==> src/rtl/uart_cmd_parser_pkg.sv <==
// Shared definitions for the UART calculator command parser.
//  - opcode and error code values driven on cmd_op / err_code
//  - ASCII constants for the frame grammar "OP SP D D [SP D D]"
//  - FSM state encoding
//  - helpers: opcode decode and 2-digit decimal to binary conversion
package uart_cmd_parser_pkg;

    localparam logic [2:0] OP_ADD  = 3'd0;   // '+'
    localparam logic [2:0] OP_SUB  = 3'd1;   // '-'
    localparam logic [2:0] OP_MUL  = 3'd2;   // '*'
    localparam logic [2:0] OP_DIV  = 3'd3;   // '/'
    localparam logic [2:0] OP_SQRT = 3'd4;   // 'S', unary

    localparam logic [1:0] ERR_NONE    = 2'd0;
    localparam logic [1:0] ERR_SYNTAX  = 2'd1;
    localparam logic [1:0] ERR_TIMEOUT = 2'd2;
    localparam logic [1:0] ERR_OVERRUN = 2'd3;

    localparam logic [7:0] ASC_PLUS  = 8'h2B;
    localparam logic [7:0] ASC_MINUS = 8'h2D;
    localparam logic [7:0] ASC_STAR  = 8'h2A;
    localparam logic [7:0] ASC_SLASH = 8'h2F;
    localparam logic [7:0] ASC_S     = 8'h53;
    localparam logic [7:0] ASC_SP    = 8'h20;
    localparam logic [7:0] ASC_CR    = 8'h0D;
    localparam logic [7:0] ASC_LF    = 8'h0A;
    localparam logic [7:0] ASC_0     = 8'h30;
    localparam logic [7:0] ASC_9     = 8'h39;

    typedef enum logic [2:0] {
        S_OP  = 3'd0,
        S_SP1 = 3'd1,
        S_A1  = 3'd2,
        S_A0  = 3'd3,
        S_SP2 = 3'd4,
        S_B1  = 3'd5,
        S_B0  = 3'd6
    } state_e;

    // {hit, opcode}; hit=0 for any byte that is not an operator
    function automatic logic [3:0] op_decode(input logic [7:0] c);
        case (c)
            ASC_PLUS:  return {1'b1, OP_ADD};
            ASC_MINUS: return {1'b1, OP_SUB};
            ASC_STAR:  return {1'b1, OP_MUL};
            ASC_SLASH: return {1'b1, OP_DIV};
            ASC_S:     return {1'b1, OP_SQRT};
            default:   return 4'b0;
        endcase
    endfunction

    // hi*10 + lo without a multiplier; max 99 fits in 7 bits
    function automatic logic [6:0] dec2(input logic [3:0] hi, input logic [3:0] lo);
        logic [6:0] h;
        h = {3'b0, hi};
        return (h << 3) + (h << 1) + {3'b0, lo};
    endfunction

endpackage

==> src/rtl/uart_cmd_echo.sv <==
// One-deep valid/ready byte buffer used to echo received bytes to uart_tx.
// A byte is captured when the buffer is empty or draining in the same cycle;
// otherwise it is dropped (no backpressure toward the receiver).
// Ports:
//  clk, reset           clock, synchronous active-high reset
//  in_valid, in_data    byte strobe from the receiver
//  out_valid, out_data  buffered byte toward uart_tx
//  out_ready            uart_tx accepts the buffered byte
module uart_cmd_echo (
    input  logic       clk,
    input  logic       reset,
    input  logic       in_valid,
    input  logic [7:0] in_data,
    output logic       out_valid,
    output logic [7:0] out_data,
    input  logic       out_ready
);

    always_ff @(posedge clk) begin
        if (reset) begin
            out_valid <= 1'b0;
            out_data  <= 8'h00;
        end else if (in_valid && (!out_valid || out_ready)) begin
            out_valid <= 1'b1;
            out_data  <= in_data;
        end else if (out_valid && out_ready) begin
            out_valid <= 1'b0;
        end
    end

endmodule

==> src/rtl/uart_cmd_parser.sv <==
// UART calculator command parser.
// Turns the uart_rx byte stream into commands "OP SP D D [SP D D]" for the
// CPU, holding one command until the CPU accepts it. Flags syntax errors,
// inter-byte timeouts inside a frame and command overrun.
// Optional feature: define CMD_ECHO_EN to echo every received byte through
// a one-deep buffer on tx_valid/tx_data/tx_ready.
// Ports:
//  clk, reset               clock, synchronous active-high reset
//  rx_valid, rx_data        one-cycle byte strobe from uart_rx
//  cmd_valid, cmd_ready     held command handshake with the CPU
//  cmd_op, cmd_a, cmd_b     opcode and operands (cmd_b=0 for SQRT)
//  err_valid, err_code      one-cycle error pulse, last error code held
//  tx_valid, tx_data,       echo stream (CMD_ECHO_EN only)
//  tx_ready
module uart_cmd_parser
    import uart_cmd_parser_pkg::*;
#(
    parameter int TIMEOUT_CYCLES = 50000
) (
    input  logic       clk,
    input  logic       reset,
    input  logic       rx_valid,
    input  logic [7:0] rx_data,
    output logic       cmd_valid,
    input  logic       cmd_ready,
    output logic [2:0] cmd_op,
    output logic [6:0] cmd_a,
    output logic [6:0] cmd_b,
    output logic       err_valid,
    output logic [1:0] err_code
`ifdef CMD_ECHO_EN
    ,
    output logic       tx_valid,
    output logic [7:0] tx_data,
    input  logic       tx_ready
`endif
);

    localparam int TW = $clog2(TIMEOUT_CYCLES);

    state_e        state, state_nxt;
    logic [TW-1:0] to_cnt;
    logic [2:0]    op_q;
    logic [3:0]    hi_q;
    logic [6:0]    a_q;

    logic [3:0]    op_dec;
    logic          is_digit;
    logic [3:0]    digit;
    logic          timeout_hit;
    logic          commit;
    logic          load;
    logic          err;
    logic [1:0]    err_code_nxt;
    logic [6:0]    new_a;
    logic [6:0]    new_b;

    assign op_dec   = op_decode(rx_data);
    assign is_digit = (rx_data >= ASC_0) && (rx_data <= ASC_9);
    // '0'..'9' are 0x30..0x39, so the low nibble is already the digit value
    assign digit    = rx_data[3:0];

    // A byte arriving in the expiry cycle wins over the timeout
    assign timeout_hit = (state != S_OP) && !rx_valid &&
                         (to_cnt == TW'(TIMEOUT_CYCLES - 1));

    assign new_a = (state == S_A0) ? dec2(hi_q, digit) : a_q;
    assign new_b = (state == S_B0) ? dec2(hi_q, digit) : 7'd0;

    always_ff @(posedge clk) begin
        if (reset) state <= S_OP;
        else       state <= state_nxt;
    end

    always_comb begin
        state_nxt    = state;
        commit       = 1'b0;
        err          = 1'b0;
        err_code_nxt = ERR_NONE;
        if (timeout_hit) begin
            err          = 1'b1;
            err_code_nxt = ERR_TIMEOUT;
            state_nxt    = S_OP;
        end else if (rx_valid) begin
            err          = 1'b1;   // cleared below by every accepted byte
            err_code_nxt = ERR_SYNTAX;
            state_nxt    = S_OP;
            case (state)
                S_OP: begin
                    if (op_dec[3]) begin
                        err = 1'b0; state_nxt = S_SP1;
                    end else if (rx_data == ASC_SP || rx_data == ASC_CR || rx_data == ASC_LF) begin
                        err = 1'b0; state_nxt = S_OP;
                    end
                end
                S_SP1: if (rx_data == ASC_SP) begin err = 1'b0; state_nxt = S_A1; end
                S_A1:  if (is_digit)          begin err = 1'b0; state_nxt = S_A0; end
                S_A0: begin
                    if (is_digit) begin
                        err = 1'b0;
                        if (op_q == OP_SQRT) begin
                            commit = 1'b1; state_nxt = S_OP;
                        end else begin
                            state_nxt = S_SP2;
                        end
                    end
                end
                S_SP2: if (rx_data == ASC_SP) begin err = 1'b0; state_nxt = S_B1; end
                S_B1:  if (is_digit)          begin err = 1'b0; state_nxt = S_B0; end
                S_B0:  if (is_digit)          begin err = 1'b0; commit = 1'b1; state_nxt = S_OP; end
                default: ;
            endcase
            if (!err) err_code_nxt = ERR_NONE;
            // A held command that is not being accepted this cycle blocks the new one
            if (commit && cmd_valid && !cmd_ready) begin
                err          = 1'b1;
                err_code_nxt = ERR_OVERRUN;
            end
        end
    end

    assign load = commit && !(cmd_valid && !cmd_ready);

    always_ff @(posedge clk) begin
        if (reset) begin
            op_q      <= OP_ADD;
            hi_q      <= 4'd0;
            a_q       <= 7'd0;
            cmd_valid <= 1'b0;
            cmd_op    <= 3'd0;
            cmd_a     <= 7'd0;
            cmd_b     <= 7'd0;
            err_valid <= 1'b0;
            err_code  <= ERR_NONE;
            to_cnt    <= '0;
        end else begin
            // Frame scratch registers; stale contents after an error are never used
            if (rx_valid) begin
                if (state == S_OP && op_dec[3])          op_q <= op_dec[2:0];
                if (state == S_A1 || state == S_B1)      hi_q <= digit;
                if (state == S_A0)                       a_q  <= new_a;
            end

            if (load) begin
                cmd_valid <= 1'b1;
                cmd_op    <= op_q;
                cmd_a     <= new_a;
                cmd_b     <= new_b;
            end else if (cmd_valid && cmd_ready) begin
                cmd_valid <= 1'b0;
            end

            err_valid <= err;
            if (err) err_code <= err_code_nxt;

            if (rx_valid || state == S_OP || timeout_hit) to_cnt <= '0;
            else                                          to_cnt <= to_cnt + 1'b1;
        end
    end

`ifdef CMD_ECHO_EN
    uart_cmd_echo u_echo (
        .clk       (clk),
        .reset     (reset),
        .in_valid  (rx_valid),
        .in_data   (rx_data),
        .out_valid (tx_valid),
        .out_data  (tx_data),
        .out_ready (tx_ready)
    );
`endif

endmodule

==> config.mk <==
export PLATFORM = asap7
export DESIGN_NAME = uart_cmd_parser
export DESIGN_NICKNAME = d
export VERILOG_FILES = /design/src/rtl/uart_cmd_parser_pkg.sv /design/src/rtl/uart_cmd_echo.sv /design/src/rtl/uart_cmd_parser.sv
export SDC_FILE = /design/constraint.sdc
export NUM_CORES = 1
export LEC_CHECK = 0
export BUFFER_PORTS_ARGS = -buffer_cell BUFx4_ASAP7_75t_R
export CELL_PAD_IN_SITES_DETAIL_PLACEMENT = 1
export CELL_PAD_IN_SITES_GLOBAL_PLACEMENT = 2
export CORE_ASPECT_RATIO = 0.75
export CORE_UTILIZATION = 29
export CORNER = BC
export CTS_BUF_LIST = BUFx8_ASAP7_75t_R
export DETAILED_ROUTE_END_ITERATION = 10
export GPL_TIMING_DRIVEN = 0
export HOLD_SLACK_MARGIN = 3.0
export PLACE_DENSITY = 0.73
export SLEW_MARGIN = 20
export SYNTH_ARGS = -nofsm -noshare
export SYNTH_HDL_FRONTEND = slang
export SYNTH_HIERARCHICAL = 1
export SYNTH_MINIMUM_KEEP_SIZE = 0
export SYNTH_SLANG_ARGS = --single-unit
==> constraint.sdc <==
# times in ps, capacitances in fF
create_clock -name clk -period 260 [get_ports clk]
set_input_delay 26 -clock clk [delete_from_list [all_inputs] [get_ports clk]]
set_output_delay 26 -clock clk [all_outputs]
set_load 0.5 [all_outputs]
# Word level (Yosys, flattened, before mapping)

Index checks and enable logic that the tools add are counted.

Add/subtract/negate cells: 3
$lt $le $gt $ge: 2
Equality and inequality tests: 16
Multiplexer cells: 35
Reductions and logical operators: 27

Operators with widths:

| operator                                                           | number |
|---|---|
| equality test 8 x 6 -> 1 bit (second input constant)               | 5 |
| two-way mux 1 bit                                                  | 20 |
| case mux 4 bit (5 select lines)                                    | 1 |
| case mux 3 bit (6 select lines)                                    | 1 |
| adder 16 x 1 -> 16 bit (second input constant)                     | 1 |
| equality test 16 bit (second input constant)                       | 1 |
| equality test 8 x 4 -> 1 bit (second input constant)               | 2 |
| two-way mux 7 bit                                                  | 2 |
| equality test 3 bit (second input constant)                        | 4 |
| two-way mux 3 bit                                                  | 4 |
| two-way mux 2 bit                                                  | 5 |
| logical AND 1 bit                                                  | 9 |
| equality test 8 x 7 -> 1 bit (second input constant)               | 1 |
| greater-or-equal comparator 8 x 6 -> 1 bit (second input constant) | 1 |
| <= comparator 8 x 6 -> 1 bit (second input constant)               | 1 |
| adder 7 x 4 -> 7 bit                                               | 1 |
| adder 7 x 5 -> 7 bit                                               | 1 |
| equality test 3 x 2 -> 1 bit (second input constant)               | 2 |
| AND reduction 2 bit                                                | 3 |
| OR reduction 2 bit                                                 | 3 |
| logical OR 1 bit                                                   | 5 |
| OR reduction 4 bit                                                 | 1 |
| equality test 3 x 1 -> 1 bit (second input constant)               | 1 |
| logical NOT 1 bit                                                  | 3 |
| 5 further kinds                                                    | 5 |

Flip-flop bits (word level): 54
Bits of input ports: 12
Output and inout port bits: 21
Logic and storage cells: 94

# Logic depth before layout (Yosys ltp)

Word-level depth: 12
Gate-level depth with buffers: 11
Depth with buffers taken out: 11

# Worst setup path before layout

No wires, ideal clock.

Kind: reg-to-reg
Start point: reg hi_q[2]
End point: reg cmd_a[5]
Setup time: 13.2 ps
Arrival time: 246.8 ps
Required time: 246.8 ps
Setup slack: 0.1 ps
Cell stages (with the launch flop): 9
Buffers on the path: 0
Clock period less this slack: 259.9 ps
Cells stage by stage: DFFHQNx1 FAx1 AND2x2 FAx1 XNOR2x2 XNOR2x2 NAND2x1 OA211x2 AOI211x1

Word-level cells in the longest chain between the ends: 3

RTL lines:

| element                | line                      | text |
|---|---|---|
| from (decl)            | uart_cmd_parser.sv:44     | `logic [3:0] hi_q;` |
| from (signal assigned) | uart_cmd_parser.sv:140    | `if (state == S_A1 \|\| state == S_B1) hi_q <= digit;` |
| adder 7 x 5 -> 7 bit   | uart_cmd_parser_pkg.sv:56 | `return (h << 3) + (h << 1) + {3'b0, lo};` |
| adder 7 x 4 -> 7 bit   | uart_cmd_parser_pkg.sv:56 |  |
| two-way mux 7 bit      | uart_cmd_parser.sv:67     | `assign new_a = (state == S_A0) ? dec2(hi_q, digit) : a_q;` |
| to (signal assigned)   | uart_cmd_parser.sv:147    | `cmd_a <= new_a;` |
| to (decl)              | uart_cmd_parser.sv:27     | `output logic [6:0] cmd_a,` |

No other way between the ends.
A chain may end at the register's enable or synchronous reset.

# Final worst setup path

Start point: reg hi_q[0]
End point: reg cmd_b[5]

Word-level cells in the longest chain between the ends: 3

RTL lines:

| element              | line                      | text |
|---|---|---|
| adder 7 x 5 -> 7 bit | uart_cmd_parser_pkg.sv:56 |  |
| adder 7 x 4 -> 7 bit | uart_cmd_parser_pkg.sv:56 |  |
| two-way mux 7 bit    | uart_cmd_parser.sv:68     | `assign new_b = (state == S_B0) ? dec2(hi_q, digit) : 7'd0;` |
| to (signal assigned) | uart_cmd_parser.sv:148    | `cmd_b <= new_b;` |
| to (decl)            | uart_cmd_parser.sv:28     | `output logic [6:0] cmd_b,` |

No other way between the ends.

==> results.py <==
metrics = {
    "timing": {
        "setup_viol": 0,
        "slew_viol_final": 0,
        "max_slew.worst_pin.slew_ps": 52.2,
        "hold_viol": 0,
        "fin_crit_ps": 256,
        "max_freq_ghz": 3.90,
        "grt_setup_unrepaired": "yes",
        "slew_headroom": 0.837,
        "finalClockSkew_ps": 2.21,
        "setup_tns_ps": 0,
        "finalCritPeriodShare": 0.986,
    },
    "power_and_ir_drop": {
        "switchingPower_w": 0.000144,
        "power_leakage_nw": 33.8,
        "seqPwrFrac": 0.534,
        "clkPwrFrac": 0.379,
        "swShare": 0.243,
        "power_density_mw_per_mm2": 12000,
        "pwr-share-comb": 0.087,
        "p_int_w": 0.000448,
        "irDropWorstVdd_mv": 3.29,
    },
    "critical_path": {
        "end_kind": "register",
        "worstPathCellList": "BUFx3 > FAx1 > AND2x2 > FAx1 > XNOR2x2 > XNOR2x2 > BUFx3 > AND3x1 > OA21x2",
        "start_kind": "register",
        "worst_path_max_delay_cell": "FAx1",
        "r2r-start": "hi_q[0]$_SDFFE_PP0P_",
        "arrival_ps": 288,
        "rr_endpoint": "cmd_b[5]$_SDFFE_PP0P_",
        "worst-path-max-fanout": 3,
        "ff2ff_setup_slack_ps": 4,
        "worstSetupPathType": "reg -> reg",
        "worstPathRequired_ps": 292,
        "rr_worst_depth": 9,
        "slowest_delay_ps": 40,
    },
    "floorplanning": {
        "core_um2": 143,
        "die_w_um": 16.0,
        "rows": 38,
        "start_util": 0.297,
        "die_y_um": 12.5,
        "ios": 33,
        "die-area_um2": 199,
    },
    "hold_path": {
        "min_path_type": "in -> reg",
        "hold_path_startpoint": "reset",
        "min_to": "err_valid$_SDFF_PP0_",
        "whs_path_depth": 2,
    },
    "clocking": {
        "cts_sinks": 54,
        "cts_htree_levels": 2,
        "cts-root-buf": "BUFx8",
        "clkLatencyLatePin_ps": 39,
        "ctsHoldBuffers": 0,
        "numCtsBuffers": 5,
        "clk_pin_slew_ps": 16,
        "cts_tree": "done",
        "cts_buffer_depth": 2,
    },
    "run_status": {
        "status": "complete, no violations",
    },
    "logic_synthesis": {
        "synth_area_per_cell_um2": 0.125,
        "synth_area_um2": 42.5,
        "syn_nets": 355,
        "ys_warn_count": 32,
        "ys_seq_area_frac": 0.370,
        "synth_cell_types": 38,
        "ys_ff_latch": 54,
        "synthCells": 340,
    },
    "place": {
        "port_buffers": 28,
        "placed_cell_area_um2": 47.6,
        "place.gp.congestion": 0.547,
        "dp_hpwl_um": 684,
        "place_inst": 444,
    },
    "grt": {
        "grt_pass1_wl_mm": 1.40,
        "grt_max_degree": 18,
        "grt_pass1_vias": 2793,
        "grt_overflow": 0,
        "grt_usage": 0.0553,
    },
    "layout": {
        "nFillCells": 817,
        "final_core_util": 0.347,
        "instances_no_fill": 460,
        "antennaDiodeCount": 0,
        "stdcell_area_um2": 49.5,
        "drive_above_1_share": 0.391,
        "final_nets": 398,
        "area_delta_synth_final_pct": 16.6,
    },
    "route": {
        "wire_per_inst_um": 1.93,
        "via_per_inst": 6.61,
        "first_pass_iters": 4,
        "final_antenna_net_count": 0,
        "wl_um": 886,
        "dr_total_vias": 3039,
        "drt_iter0_drc": 77,
        "drc": 0,
    },
    "flow_run": {
        "cap_violations": 0,
    },
}
logic make-up (layout without fill, tap and decap cells):
logic type / after synthesis / after routing / synth area share
AND/OR/NAND/NOR: 140 / 140 / 0.306
AO/OA/AOI/OAI: 67 / 67 / 0.186
buffers and inverters: 66 / 110 / 0.0868
flip-flops: 54 / 54 / 0.370
XOR/XNOR: 8 / 8 / 0.0305
adder cells (fa/ha/maj): 5 / 5 / 0.0206
worst max path at each step:
stage | startpoint | endpoint | slack, ps
after detailed placement | rx_data[3] | cmd_a[5]$_SDFFE_PP0P_ | -11
after CTS | hi_q[0]$_SDFFE_PP0P_ | cmd_b[5]$_SDFFE_PP0P_ | -0.009
after floorplan | hi_q[2]$_SDFFE_PP0P_ | cmd_a[5]$_SDFFE_PP0P_ | 0.06
after global placement | rx_data[3] | cmd_a[5]$_SDFFE_PP0P_ | -9
final | hi_q[0]$_SDFFE_PP0P_ | cmd_b[5]$_SDFFE_PP0P_ | 4
after global routing | hi_q[0]$_SDFFE_PP0P_ | cmd_b[5]$_SDFFE_PP0P_ | -8
power groups by stage:
stage | Sequential, W | Clock [W] | Combinational [W]
finish | 0.000316 | 0.000225 | 0.0000512
global route | 0.000316 | 0.000239 | 0.0000536
CTS | 0.000316 | 0.000229 | 0.0000506
detailed placement | 0.000327 | 0 | 0.0000495
global placement | 0.000327 | 0 | 0.0000491
floorplan | 0.000327 | 0 | 0.0000359
stage by stage:
| step | worst slack, ps | total power (W) | hold slack [ps] |
|---|---|---|---|
| floorplan | 0.0567 | 0.000363 | 37.1 |
| global placement | -8.73 | 0.000376 | 40.4 |
| detailed placement | -10.9 | 0.000377 | 40.3 |
| CTS | -0.00902 | 0.000596 | 8.35 |
| global route | -7.98 | 0.000608 | 8.09 |
| finish | 3.65 | 0.000592 | 7.90 |
sequential cells by signal, summed over array words and instances, names as in the netlist:
| name | count |
|---|---|
| to_cnt | 16 |
| a_q | 7 |
| cmd_a | 7 |
| cmd_b | 7 |
| hi_q | 4 |
| cmd_op | 3 |
| op_q | 3 |
| state | 3 |
| err_code | 2 |
| cmd_valid | 1 |
| err_valid | 1 |
worst max-delay path, delay by kind of cell (launching register included):
kind / cells / cell delay, ps
fa+ha+maj: 2 / 68
xor+xnor: 2 / 54
simple gates: 2 / 40
flops: 1 / 39
buf+inv: 2 / 31
compound gates: 1 / 15
metal layers:
layer	vias to the layer above	GRT usage	routed length [um]
M1	1232	-	-
M2	1670	0.155	466
M3	119	0.0850	345
M4	18	0.0165	51
M5	0	0.0150	23
M6	0	0	0
M7	-	0	0
cell usage after synthesis:
cell / count / area [um2]
AO22x1: 1 / 0.131
XOR2x2: 2 / 0.321
FAx1: 3 / 0.612
BUFx2: 14 / 1.02
AOI21x1: 4 / 0.467
AND2x2: 19 / 1.66
AND5x1: 4 / 0.467
OR4x2: 1 / 0.117
OA21x2: 13 / 1.33
OAI21x1: 6 / 0.700
BUFx4f: 1 / 0.117
OR5x1: 1 / 0.117
AO21x1: 8 / 0.700
AND3x1: 31 / 2.71
AOI211x1: 5 / 0.875
BUFx3: 2 / 0.175
MAJx2: 2 / 0.262
NAND3x1: 1 / 0.160
OR2x4: 2 / 0.233
OR3x2: 2 / 0.204
OR3x4: 1 / 0.131
NOR2x1: 10 / 0.875
OR3x1: 7 / 0.612
AO221x1: 3 / 0.437
OR2x2: 10 / 0.875
INVx3: 1 / 0.0729
AND4x1: 11 / 1.12
BUFx6f: 2 / 0.292
XNOR2x1: 1 / 0.175
XNOR2x2: 5 / 0.802
DFFHQNx1: 54 / 15.7
NOR3x1: 1 / 0.160
INVx1: 46 / 2.01
AND2x4: 1 / 0.146
NAND2x1: 33 / 2.89
OA211x2: 26 / 3.03
AO31x2: 1 / 0.233
OR4x1: 5 / 0.510
cell type report:
type | count | area [um2] | area share
Multi-Input combinational cell | 220 | 23.1 | 0.466
Sequential cell | 54 | 15.8 | 0.318
Timing Repair Buffer | 36 | 3.56 | 0.0718
Clock inverter | 2 | 0.204 | 0.00412
Tap cell | 76 | 2.22 | 0.0447
Clock buffer | 6 | 1.05 | 0.0212
Inverter | 47 | 2.08 | 0.0421
Buffer | 19 | 1.60 | 0.0324
cells in the final DEF (no fill, tap or decap), drive strengths merged, types with 2 or more instances in the layout:
master / synthesis / final
NOR2: 10 / 10
AO221: 3 / 3
AND2: 20 / 20
AND4: 11 / 11
DFFHQN: 54 / 54
MAJ: 2 / 2
AND3: 31 / 31
OR4: 6 / 6
FA: 3 / 3
OR2: 12 / 12
BUF: 19 / 61
XNOR2: 6 / 6
INV: 47 / 49
NAND2: 33 / 33
OAI21: 6 / 6
AO21: 8 / 8
OA211: 26 / 26
AOI21: 4 / 4
AND5: 4 / 4
OR3: 10 / 10
OA21: 13 / 13
XOR2: 2 / 2
AOI211: 5 / 5
what timing repair did:
item,in CTS,in global routing
endpoints found under the setup margin,4,3
gates resized for setup,1,0
pin swaps,6,4
cloned,0,0
setup buffers,6,2
No activity file was read; power rests on OpenSTA's default activity.
